## config.mk

```make
export PLATFORM = ihp-sg13g2
export DESIGN_NAME = id_ex_stage
export DESIGN_NICKNAME = d
export VERILOG_FILES = /design/src/rtl/core_pkg.sv /design/src/rtl/id_ex_stage_hazard_detect.sv /design/src/rtl/id_ex_stage.sv
export SDC_FILE = /design/constraint.sdc
export NUM_CORES = 1
export LEC_CHECK = 0
export BUFFER_PORTS_ARGS = -buffer_cell sg13g2_buf_4
export CAP_MARGIN = 10
export CORE_MARGIN = 20
export CORE_UTILIZATION = 25
export CTS_BUF_LIST = sg13g2_buf_8
export DETAILED_ROUTE_END_ITERATION = 10
export GPL_TIMING_DRIVEN = 0
export PLACE_DENSITY_LB_ADDON = 0.08
export SETUP_SLACK_MARGIN = 0.05
export SYNTH_ARGS = -nofsm -noshare
export SYNTH_HDL_FRONTEND = slang
export SYNTH_SLANG_ARGS = --single-unit
```

## constraint.sdc

```tcl
create_clock -name clk -period 5.1 [get_ports clk]
set_input_delay 1.02 -clock clk [delete_from_list [all_inputs] [get_ports clk]]
set_output_delay 1.02 -clock clk [all_outputs]
set_load 0.05 [all_outputs]
```

## src/rtl/core_pkg.sv

```systemverilog
// Shared types for the RV32 core pipeline: decoded control bundle and ALU operations.
package core_pkg;

  typedef enum logic [3:0] {
    ALU_ADD   = 4'd0,
    ALU_SUB   = 4'd1,
    ALU_SLL   = 4'd2,
    ALU_SLT   = 4'd3,
    ALU_SLTU  = 4'd4,
    ALU_XOR   = 4'd5,
    ALU_SRL   = 4'd6,
    ALU_SRA   = 4'd7,
    ALU_OR    = 4'd8,
    ALU_AND   = 4'd9,
    ALU_PASSB = 4'd10
  } alu_op_t;

  typedef struct packed {
    logic    regWrite;
    logic    memRead;
    logic    memWrite;
    logic    memToReg;
    logic    aluSrc;
    alu_op_t aluOp;
    logic    branch;
    logic    jump;
  } ctrl_t;

  localparam ctrl_t CTRL_NOP = '0;

endpackage

```

## src/rtl/id_ex_stage_hazard_detect.sv

```systemverilog
// Load-use hazard compare: a load in EX whose destination is read by the instruction in ID.
module hazard_detect #(
  parameter int REG_AW = 5
) (
  input  logic              i_valid_ex,
  input  logic              i_mem_read_ex,
  input  logic [REG_AW-1:0] i_rd_ex,
  input  logic              i_valid_id,
  input  logic [REG_AW-1:0] i_rs1_id,
  input  logic [REG_AW-1:0] i_rs2_id,
  input  logic              i_use_rs1_id,
  input  logic              i_use_rs2_id,
  output logic              o_load_use
);

  logic w_rs1_hit;
  logic w_rs2_hit;

  assign w_rs1_hit  = i_use_rs1_id && (i_rd_ex == i_rs1_id);
  assign w_rs2_hit  = i_use_rs2_id && (i_rd_ex == i_rs2_id);
  // x0 is never a real dependency, so a load to x0 cannot stall
  assign o_load_use = i_valid_ex && i_mem_read_ex && (i_rd_ex != '0) && i_valid_id &&
                      (w_rs1_hit || w_rs2_hit);

endmodule

```

## src/rtl/id_ex_stage.sv

```systemverilog
// ID/EX pipeline register: captures decoded operands, inserts load-use bubbles, honours hold/flush.
module id_ex_stage
  import core_pkg::*;
#(
  parameter int XLEN   = 32,
  parameter int REG_AW = 5,
  parameter int CNT_W  = 16
) (
  input  logic              clk,
  input  logic              rst,
  input  logic              valid_id,
  input  logic [XLEN-1:0]   pc_id,
  input  logic [XLEN-1:0]   rs1_data_id,
  input  logic [XLEN-1:0]   rs2_data_id,
  input  logic [XLEN-1:0]   imm_id,
  input  logic [REG_AW-1:0] rs1_id,
  input  logic [REG_AW-1:0] rs2_id,
  input  logic [REG_AW-1:0] rd_id,
  input  logic              useRs1_id,
  input  logic              useRs2_id,
  input  ctrl_t             ctrl_id,
  input  logic              hold_ex,
  input  logic              flush_ex,
  output logic              valid_ex,
  output logic [XLEN-1:0]   pc_ex,
  output logic [XLEN-1:0]   rs1_data_ex,
  output logic [XLEN-1:0]   rs2_data_ex,
  output logic [XLEN-1:0]   imm_ex,
  output logic [REG_AW-1:0] rs1_ex,
  output logic [REG_AW-1:0] rs2_ex,
  output logic [REG_AW-1:0] rd_ex,
  output ctrl_t             ctrl_ex,
  output logic              stall_id,
  output logic [CNT_W-1:0]  bubble_count
);

  logic              r_valid;
  logic [XLEN-1:0]   r_pc;
  logic [XLEN-1:0]   r_rs1_data;
  logic [XLEN-1:0]   r_rs2_data;
  logic [XLEN-1:0]   r_imm;
  logic [REG_AW-1:0] r_rs1;
  logic [REG_AW-1:0] r_rs2;
  logic [REG_AW-1:0] r_rd;
  ctrl_t             r_ctrl;
  logic [CNT_W-1:0]  r_bubble_cnt;
  logic              w_load_use;

  function automatic logic [CNT_W-1:0] sat_inc(input logic [CNT_W-1:0] v);
    return (&v) ? v : v + 1'b1;
  endfunction

  hazard_detect #(
    .REG_AW(REG_AW)
  ) u_hazard_detect (
    .i_valid_ex    (r_valid),
    .i_mem_read_ex (r_ctrl.memRead),
    .i_rd_ex       (r_rd),
    .i_valid_id    (valid_id),
    .i_rs1_id      (rs1_id),
    .i_rs2_id      (rs2_id),
    .i_use_rs1_id  (useRs1_id),
    .i_use_rs2_id  (useRs2_id),
    .o_load_use    (w_load_use)
  );

  // A flush overrides the hazard: the dependent instruction is being killed anyway
  assign stall_id = !rst && (hold_ex || (w_load_use && !flush_ex));

  always_ff @(posedge clk or posedge rst) begin
    if (rst) begin
      r_valid      <= 1'b0;
      r_pc         <= '0;
      r_rs1_data   <= '0;
      r_rs2_data   <= '0;
      r_imm        <= '0;
      r_rs1        <= '0;
      r_rs2        <= '0;
      r_rd         <= '0;
      r_ctrl       <= CTRL_NOP;
      r_bubble_cnt <= '0;
    end else if (hold_ex) begin
      r_valid <= r_valid;
    end else if (flush_ex || w_load_use) begin
      // Bubble: zeroed register indices keep the forwarding unit from matching it
      r_valid    <= 1'b0;
      r_pc       <= '0;
      r_rs1_data <= '0;
      r_rs2_data <= '0;
      r_imm      <= '0;
      r_rs1      <= '0;
      r_rs2      <= '0;
      r_rd       <= '0;
      r_ctrl     <= CTRL_NOP;
      if (!flush_ex) begin
        r_bubble_cnt <= sat_inc(r_bubble_cnt);
      end
    end else begin
      r_valid    <= valid_id;
      r_pc       <= pc_id;
      r_rs1_data <= rs1_data_id;
      r_rs2_data <= rs2_data_id;
      r_imm      <= imm_id;
      r_rs1      <= rs1_id;
      r_rs2      <= rs2_id;
      r_rd       <= rd_id;
      r_ctrl     <= valid_id ? ctrl_id : CTRL_NOP;
    end
  end

  assign valid_ex     = r_valid;
  assign pc_ex        = r_pc;
  assign rs1_data_ex  = r_rs1_data;
  assign rs2_data_ex  = r_rs2_data;
  assign imm_ex       = r_imm;
  assign rs1_ex       = r_rs1;
  assign rs2_ex       = r_rs2;
  assign rd_ex        = r_rd;
  assign ctrl_ex      = r_ctrl;
  assign bubble_count = r_bubble_cnt;

endmodule

```

==> impl_metrics.tcl, run 1 <==
set metrics [dict create \
    tightestPinTransition_ps 667.6 \
    well_tap_count 0 \
    die_area_mm2 0.07348 \
    timing.rr.end "imm_ex[2]" \
    boundaryPins 333 \
    finalPower_mw 3.571 \
    port_buffers 331 \
    grt_max_degree 17 \
    cp-start-kind "input port" \
    grt_pass1_wl_mm 58.31 \
    setup_viol 0 \
    hold_class "flip-flop to flip-flop" \
    ant_nets 0 \
    r2r_setup_slack_ps 2570 \
    track_usage_pct 7.324 \
    clk_latency_ps 310 \
    holdBufCountCts 0 \
    fmax_mhz 285.8 \
    comb_power_share_pct 13.5 \
    violations "max-fanout violations" \
    ir_drop_uv 3051 \
    place.gp.congestion 0.5748 \
    clkSlewWorstSetupHoldPaths_ps 30 \
    dp_hpwl_mm 33.38 \
    required_ps 4080 \
    crit_end "stall_id" \
    cts_buffer_depth 3 \
    arrival_ps 2480 \
    final.setup_skew_ps 14.41 \
    r2r_start "rd_ex[1]" \
    wl_per_cell_um 33.60 \
    firstDrtPassIters 4 \
    fin_area_mm2 0.01985 \
    cts-resized-gates 0 \
    seqPwrFrac_pct 54.6 \
    netlist_instances 757 \
    cap_violations 0 \
    start_util_pct 25.49 \
    synth_nets 918 \
    multiInputGateArea_mm2 0.003400 \
    cts_root_buffer "buf_8" \
    swShare_pct 20.89 \
    yosysUniqueCellTypes 26 \
    final_layout_size_suffix_gt1_share_pct 33.28 \
    p_int_mw 2.823 \
    ys_seq_area_share_pct 62.76 \
    ys_warn_count 1 \
    avgSynthCellArea_um2 17.63 \
    cts_tree "done" \
    antennaDiodeCount 0 \
    dr.first_iter.drc_count 188 \
    crit_start "rs1_id[4]" \
    dpl_cell_area_mm2 0.01863 \
    clock-sinks 171 \
    rsz0062_at_grt "no" \
    synth_area_leaders "dfrbpq_1 63%, o21ai_1 11%, nand2_1 8.5%" \
    reg2reg_depth 12 \
    crit_fanout 8 \
    drc 0 \
    fp.dieH_um 271.1 \
    cts_setup_buffers 0 \
    fin_crit_ps 3499 \
    seqCellArea_mm2 0.008377 \
    synth.largest_area_cell "dfrbpq_1" \
    post-route-period-util_pct 68.61 \
    overflow 0 \
    crit_path_end_kind "output pin" \
    hold_violations 0 \
    p_sw_uw 746.0 \
    finalNetCount 1366 \
    netlist_area_mm2 0.01335 \
    die_x_um 271.1 \
    p_per_area_mw_per_mm2 179.9 \
    fin_tns_setup_ps 0 \
    leakage_nw 2173 \
    core_area_mm2 0.05236 \
    cts_buffers 49 \
    slew_violations 0 \
    h-tree-depth 5 \
    status "finished, violations left" \
    grt_pass1_vias 7109 \
    synth_top_area_share_pct 62.76 \
    wl_mm 40.80 \
    num_vias 6133 \
    antenna_found_initial 0 \
    num_rows 60 \
    path_class "input port to output pin" \
    pre_cts_ws_ps 1594 \
    drv_fanout 1 \
    synth-seq-cells 171 \
    clkPwrFrac_pct 32.0 \
    setup_slack_ps 1601 \
    slew_headroom_pct 73.37 \
    area_delta_synth_final_pct 48.69 \
    fillers 3365 \
    via_per_inst 5.052 \
]
-- layer usage --
layer	part of all wire [%]	GRT usage (%)	vias up	wire, um
Metal1	-	-	3383	-
Metal4	0.35	0	0	144
Metal2	49	16.12	2738	20090
Metal3	50	13.39	12	20560
Metal5	0	0	-	0
-- cell usage after synthesis --
library cell,number
dfrbpq_1,171
inv_1,162
nand2_1,157
o21ai_1,157
buf_1,20
xor2_1,18
nor4_1,10
buf_4,9
buf_16,8
nor3_1,6
xnor2_1,6
nand4_1,5
nand3_1,4
nor2_1,4
and2_1,3
buf_2,3
nor4_2,3
a21oi_1,2
or2_1,2
a21o_1,1
a22oi_1,1
buf_8,1
mux2_1,1
nand2b_1,1
nand3b_1,1
or3_1,1
-- metrics by stage --
| stage | cells | hold slack, ps | utilization, % |
|---|---|---|---|
| 6_report | 1214 | 286.1 | 37.90 |
| 5_1_grt | 1214 | 303.2 | 37.90 |
| 4_1_cts | 1214 | 292.3 | 37.90 |
| 3_5_place_dp | 1154 | 283.3 | 35.58 |
| 3_3_place_gp | 1088 | 277.9 | 34.67 |
| 2_1_floorplan | 757 | 276.2 | - |
-- kinds of logic (layout without fill, tap and decap cells) --
group / after synthesis / after routing / synth area share [%]
AO/OA/AOI/OAI: 161 / 161 / 10.98
XOR/XNOR: 24 / 24 / 2.610
buffers and inverters: 203 / 660 / 11.77
flip-flops: 171 / 171 / 62.76
multiplexers: 1 / 1 / 0.1359
AND/OR/NAND/NOR: 197 / 197 / 11.74
-- how the worst min path moves through the flow --
stage	slack [ps]	end	depth (start not counted)	start
4_1_cts	290	rs1_data_ex[18]	2	rs1_data_ex[18]
5_1_grt	300	imm_ex[7]	2	imm_ex[7]
3_5_place_dp	280	ctrl_ex[3]	2	ctrl_ex[3]
6_report	290	imm_ex[7]	2	imm_ex[7]
2_1_floorplan	280	ctrl_ex[9]	2	ctrl_ex[9]
3_3_place_gp	280	rs1_ex[2]	2	rs1_ex[2]
-- cells in the final DEF, fill, tap and decap left out, drive strengths merged --
master,n
nor3,6
nor4,13
nand2,157
o21ai,157
and2,3
xnor2,6
nor2,4
inv,173
dfrbpq,171
buf,487
nand3,4
a21oi,2
nand3b,1
nand4,5
mux2,1
or2,2
or3,1
nand2b,1
xor2,18
a22oi,1
a21o,1
-- critical path, stage by stage --
cell	delay [ps]
buf_4	60
xor2_1	110
nor4_2	180
a22oi_1	100
buf_4	100
buf_1	160
buf_2	140
buf_1	170
or3_1	180
a21oi_1	100
buf_4	150
-- area by class of cell --
cell class,count,share of cell area [%]
Buffer,41,3.474
Clock buffer,49,5.823
Sequential cell,171,42.21
Timing Repair Buffer,397,26.62
Clock inverter,11,0.3017
Inverter,162,4.443
Multi-Input combinational cell,383,17.13
-- sequential cells by signal, summed over array words and instances (netlist names) --
name	flops
bubble_count	16
valid_ex	1
imm_ex	32
ctrl_ex	11
rs1_data_ex	32
rs1_ex	5
pc_ex	32
rs2_data_ex	32
rs2_ex	5
rd_ex	5
-- power groups by stage --
stage | combinational [mW] | clock, mW | sequential [mW]
final | 0.480 | 1.14 | 1.95
after global routing | 0.516 | 1.22 | 1.96
after CTS | 0.491 | 1.16 | 1.95
after detailed placement | 0.491 | 0 | 1.96
after global placement | 0.474 | 0 | 1.99
after floorplan | 0.0998 | 0 | 2.12
(Power assumes the default switching activity.)
==> run 2: changes to the inputs <==
- ABC_AREA: default -> 1
- clock period: 5.1 -> 3.3 ns (I/O delays scaled with it)
==> run 2 against run 1 <==
  * The run still ends with max-fanout violations unresolved
  * Clock power increased by 54%
  * Synthesized area fell by 1.1%
  * Design area down 0.65%
  * Combinational power grew 48%
  * Sequential cell count is the same
  * Via count grew 3.9%
  * Sequential share of layout area rose by 0.28 points
  * Worst setup slack lost 910 ps
  * Register-to-register slack worse by 1200 ps
  * Utilization hardly changed
  * Highest routed layer unchanged
==> impl_metrics.tcl, run 2 <==
set metrics [dict create \
    cp-start-kind "input port" \
    finalNetCount 1399 \
    violations "max-fanout violations" \
    die_x_um 269.8 \
    cts_buffers 49 \
    core_area_mm2 0.05204 \
    status "finished, violations left" \
    final_cells 1247 \
    leakage_nw 2148 \
    dp.cells 1187 \
    overflow 0 \
    num_rows 60 \
    firstDrtPassIters 4 \
    yosysMostFrequentCell "dfrbpq_1" \
    antenna_found_initial 0 \
    synth_top_area_share_pct 63.48 \
    place.gp.congestion 0.5847 \
    wl_mm 40.27 \
    crit_chain "buf_4 > buf_1 > buf_1 > buf_1 > buf_1 > nor2_1 > nor2_1 > buf_4" \
    netlist_area_mm2 0.01320 \
    synth_mux_area_share_pct 0 \
    grt_pass1_wl_mm 57.30 \
    finalPower_mw 5.484 \
    synth.largest_area_cell "dfrbpq_1" \
    start_util_pct 25.36 \
    path_class "input port to output pin" \
    boundaryPins 333 \
    dr.first_iter.drc_count 167 \
    yosysUniqueCellTypes 25 \
    swShare_pct 20.67 \
    hold_violations 0 \
    fmax_mhz 383.3 \
    hold_depth 2 \
    slew_violations 0 \
    num_vias 6370 \
    final.setup_skew_ps 6.112 \
    clkSlewWorstSetupHoldPaths_ps 30 \
    fin_crit_ps 2609 \
    final_layout_size_suffix_gt1_share_pct 32.88 \
    die_area_mm2 0.07277 \
    grt_max_degree 17 \
    dp_hpwl_mm 32.97 \
    area_delta_synth_final_pct 49.43 \
    final_common_cell "buf_4" \
    setup_slack_ps 690.9 \
    synth_comb_area_leader "simple AND/OR/NAND/NOR gates" \
    ant_nets 0 \
    fp.dieH_um 269.8 \
    drv_fanout 1 \
    via_per_inst 5.108 \
    holdBufCountCts 0 \
    cts_buffer_depth 3 \
    clkPwrFrac_pct 31.9 \
    clock-sinks 171 \
    synth_common_cells "171 x dfrbpq_1, 169 x nand2_1, 167 x inv_1" \
    h-tree-depth 5 \
    synth-seq-cells 171 \
    cp_top_family "buffers and inverters" \
    post-route-period-util_pct 79.06 \
    cap_violations 0 \
    hold_class "flip-flop to flip-flop" \
    grt_pass1_vias 7091 \
    slew_headroom_pct 89.37 \
    setup_viol 0 \
    ys_seq_area_share_pct 63.48 \
    netlist_instances 788 \
    reg2reg_depth 13 \
    crit_fanout 8 \
    crit_path_top_delay_cell "buf_1" \
    required_ps 2640 \
    wl_per_cell_um 32.30 \
    synth_area_leaders "dfrbpq_1 63%, o21ai_1 11%, nand2_1 9.3%" \
    port_buffers 332 \
    pre_cts_ws_ps 536.2 \
    synth_nets 949 \
    cts_setup_buffers 0 \
    rsz0062_at_grt "no" \
    antennaDiodeCount 0 \
    worst-path-stages 8 \
    synth-compound-area-share_pct 11.26 \
    tightestPinTransition_ps 266.5 \
    synth_simple_gate_area_share_pct 13.82 \
    cts_root_buffer "buf_8" \
    cp_common_cell "buf_1" \
    drc 0 \
    p_per_area_mw_per_mm2 278.1 \
    comb_power_share_pct 13.0 \
    p_int_mw 4.348 \
    layout_common_cells "334 x buf_4, 177 x inv_1, 171 x dfrbpq_1" \
    track_usage_pct 7.182 \
    arrival_ps 1950 \
    synth_xor_xnor_area_share_pct 1.870 \
    crit_path_end_kind "output pin" \
    p_sw_mw 1.134 \
    ys.flop_type "dfrbpq_1" \
    cpPeakStageDelay_ps 260 \
    seqPwrFrac_pct 55.1 \
    avgSynthCellArea_um2 16.75 \
    clk_latency_ps 300 \
    ir_drop_uv 5450 \
    cts_tree "done" \
    ys_warn_count 1 \
    cts-resized-gates 0 \
    fin_tns_setup_ps 0 \
    well_tap_count 0 \
    critPathBufInv 6 \
]
-- run 2: final cells by class --
| cell class | count | area [um2] |
|---|---|---|
| Inverter | 168 | 918.1 |
| Sequential cell | 171 | 8377 |
| Clock inverter | 11 | 59.88 |
| Clock buffer | 49 | 1156 |
| Multi-Input combinational cell | 411 | 3556 |
| Fill cell | 3392 | 32320 |
| Buffer | 38 | 346.6 |
| Timing Repair Buffer | 399 | 5305 |
-- run 2: through the flow --
| stage | instance area, um2 | hold slack [ps] | utilization (%) |
|---|---|---|---|
| global route | 19720 | 300.5 | 37.89 |
| CTS | 19720 | 291.2 | 37.89 |
| global placement | 18020 | 277.0 | 34.62 |
| finish | 19720 | 287.1 | 37.89 |
| floorplan | 13200 | 276.2 | - |
| detailed placement | 18500 | 282.7 | 35.56 |
-- run 2: power by group through the flow --
| stage | sequential (mW) | clock, mW | combinational (mW) |
|---|---|---|---|
| 6_report | 3.02 | 1.75 | 0.712 |
| 5_1_grt | 3.03 | 1.89 | 0.764 |
| 4_1_cts | 3.02 | 1.80 | 0.728 |
| 3_5_place_dp | 3.04 | 0 | 0.728 |
| 3_3_place_gp | 3.06 | 0 | 0.707 |
| 2_1_floorplan | 3.27 | 0 | 0.129 |
-- run 2: per-layer routing --
metal   vias to the layer above  track usage [%]  wire length (um)
Metal5                        -                0                 0
Metal2                     2884            16.42             20420
Metal1                     3464                -                 -
Metal3                       22            12.66             19600
Metal4                        0                0               254
-- run 2: kinds of logic after synthesis --
kind of cell,after synthesis
buffers and inverters,206
AO/OA/AOI/OAI,162
flip-flops,171
AND/OR/NAND/NOR,232
XOR/XNOR,17
-- run 2: path summary, 6_finish.rpt --
check                      startpoint              end  slack (ps)
max                           hold_ex         stall_id         690
min                         rs1_ex[2]        rs1_ex[2]         290
max reg2reg                  rd_ex[3]  rs2_data_ex[29]        1350
min reg2reg                 rs1_ex[2]        rs1_ex[2]         290
max in group asynchronous         rst   rs2_data_ex[9]        1740
min in group asynchronous         rst        rs2_ex[4]         890
-- run 2: worst min-delay path, stage by stage, from the launching register on --
cell and delay [ps]:
dfrbpq_1 170, nand2_1 40, o21ai_1 40
==> run 3: changes to the inputs <==
- ABC_AREA: 1 -> 0
- clock period: 3.3 -> 2.3 ns (I/O delays scaled with it)
==> run 3 against run 2 <==
  * The flow still finishes with violations (max-fanout violations)
  * Clock power up 44%
  * Power is 44% higher
  * Highest routed layer unchanged
  * Critical endpoint unchanged
  * Worst hold slack gained 3.5 ps
  * Combinational power rose by 50%
  * First-iteration DRC count grew 9.0%
  * Via count decreased by 1.3%
  * Sequential power is 43% higher
  * Register-to-register slack worse by 980 ps
  * Sequential cell count unchanged
==> impl_metrics.tcl, run 3 (synthesis gave the netlist of run 1 again) <==
set metrics [dict create \
    status "finished, violations left" \
    violations "max-fanout violations" \
    clkSlewWorstSetupHoldPaths_ps 30 \
    firstDrtPassIters 4 \
    fp.dieH_um 271.1 \
    p_sw_mw 1.651 \
    cts_tree "done" \
    r2r_start "rd_ex[4]" \
    comb_power_share_pct 13.5 \
    num_rows 60 \
    post-route-period-util_pct 92.68 \
    critPathBufInv 5 \
    grt_pass1_vias 7043 \
    layout_common_cells "342 x buf_4, 172 x inv_1, 166 x dfrbpq_1" \
    num_vias 6287 \
    port_buffers 331 \
    grt_pass1_wl_mm 57.69 \
    final_common_cell "buf_4" \
    final.setup_skew_ps 6.178 \
    slew_violations 0 \
    overflow 0 \
    cp_top_family "buffers and inverters" \
    clk_latency_ps 310 \
    die_area_mm2 0.07348 \
    clock-sinks 171 \
    cts_buffers 49 \
    cpPeakStageDelay_ps 220 \
    h-tree-depth 5 \
    ant_nets 0 \
    holdBufCountCts 0 \
    required_ps 1840 \
    drc 0 \
    crit_fanout 8 \
    via_per_inst 5.170 \
    boundaryPins 333 \
    path_class "flip-flop to output pin" \
    worst-path-stages 10 \
    crit_end "stall_id" \
    cts_setup_buffers 0 \
    core_area_mm2 0.05236 \
    p_per_area_mw_per_mm2 397.6 \
    fmax_mhz 469.1 \
    cp-start-kind "flip-flop" \
    wirelength_metal2_mm 19.55 \
    swShare_pct 20.86 \
    tightestPinTransition_ps 288.1 \
    post-route-util_pct 38.02 \
    hold_violations 0 \
    ir_drop_uv 20710 \
    leakage_nw 2168 \
    dr_wl_metal4_um 175 \
    antennaDiodeCount 0 \
    final_layout_size_suffix_gt1_share_pct 34.05 \
    fin_tns_setup_ps 0 \
    crit_chain "xor2_1 > nor4_2 > a22oi_1 > buf_4 > buf_4 > buf_2 > buf_4 > or3_1 > a21oi_2 > buf_8" \
    dp_hpwl_mm 33.06 \
    p_int_mw 6.262 \
    well_tap_count 0 \
    setup_viol 0 \
    crit_start "rd_ex[4]" \
    reg2reg_depth 12 \
    track_usage_pct 7.221 \
    r2r_setup_slack_ps 370 \
    holdCritStartpoint "pc_ex[14]" \
    crit_path_end_kind "output pin" \
    cts_buffer_depth 3 \
    start_util_pct 25.49 \
    slew_headroom_pct 88.51 \
    wl_metal3_mm 20.66 \
    grt_max_degree 17 \
    die_x_um 271.1 \
    place.gp.congestion 0.5820 \
    rsz0062_at_grt "yes" \
    antenna_found_initial 0 \
    cap_violations 0 \
    arrival_ps 1670 \
    fin_crit_ps 2132 \
    cts_root_buffer "buf_8" \
    dr.first_iter.drc_count 182 \
    routed.top_layer "Metal4" \
    crit_path_top_delay_cell "dfrbpq_2" \
    wl_mm 40.39 \
    cp_common_cell "buf_4" \
    timing.rr.end "imm_ex[5]" \
    area_delta_synth_final_pct 49.15 \
    drv_fanout 1 \
    seqPwrFrac_pct 54.7 \
    clkPwrFrac_pct 31.9 \
    wl_per_cell_um 33.21 \
    hold_class "flip-flop to flip-flop" \
    finalNetCount 1368 \
]
[run 3: cell types whose count changed in the layout (fill, tap and decap cells not counted), moves of 8 or more]
cell	previous run	this run
nor2_1	22	4
xor2_1	4	18
nand2_2	8	0
buf_4	334	342
nand2_1	169	157
nor4_1	1	10
nand3_1	13	4
[run 3: repair_timing]
action	CTS	global route
resized for setup	10	3
setup endpoints to repair	72	53
pin swaps	3	2
hold endpoints to repair	0	0
[run 3: final cells by class]
class                           instances  area [um2]
Fill cell                            3388       32450
Sequential cell                       171        8386
Timing Repair Buffer                  399        5329
Multi-Input combinational cell        383        3406
Clock buffer                           49        1156
Inverter                              162       883.6
Buffer                                 41       689.5
Clock inverter                         11       59.88
[run 3: worst min-delay path by stage]
stage	end	slack [ps]	depth (start not counted)
5_1_grt	imm_ex[10]	290	3
4_1_cts	rs2_data_ex[17]	290	3
3_5_place_dp	rs2_data_ex[31]	280	2
2_1_floorplan	ctrl_ex[9]	280	2
6_report	pc_ex[14]	290	2
3_3_place_gp	rs1_ex[2]	280	2
[run 3: metal layers]
metal	global-route usage [%]	vias to the layer above
Metal1	-	3380
Metal2	15.93	2884
Metal3	13.17	23
Metal4	0	0
Metal5	0	-
[run 3: tightest hold or removal path, delay by kind of cell (launching register included)]
kind | cells | cell delay [ps]
AOI/OAI and AO/OA | 1 | 40
and+or+nand+nor | 1 | 40
DFF | 1 | 180
[run 3: per-stage QoR]
stage / setup WS (ps) / hold WS, ps / std cells / cell area [um2] / total power, mW
floorplan: 152.7 / 276.2 / 757 / 13350 / 4.901
global placement: -784.7 / 279.4 / 1088 / 18150 / 5.431
detailed placement: -575.7 / 283.1 / 1156 / 18650 / 5.443
CTS: 78.09 / 289.2 / 1216 / 19900 / 8.004
global route: 21.67 / 288.1 / 1216 / 19910 / 8.194
finish: 168.5 / 290.7 / 1216 / 19910 / 7.915
[run 3: power by group through the flow]
stage / clock network [mW] / registers [mW] / logic (mW)
detailed placement: 0 / 4.36 / 1.09
floorplan: 0 / 4.68 / 0.221
finish: 2.52 / 4.33 / 1.07
global route: 2.71 / 4.34 / 1.14
global placement: 0 / 4.38 / 1.05
CTS: 2.59 / 4.33 / 1.09
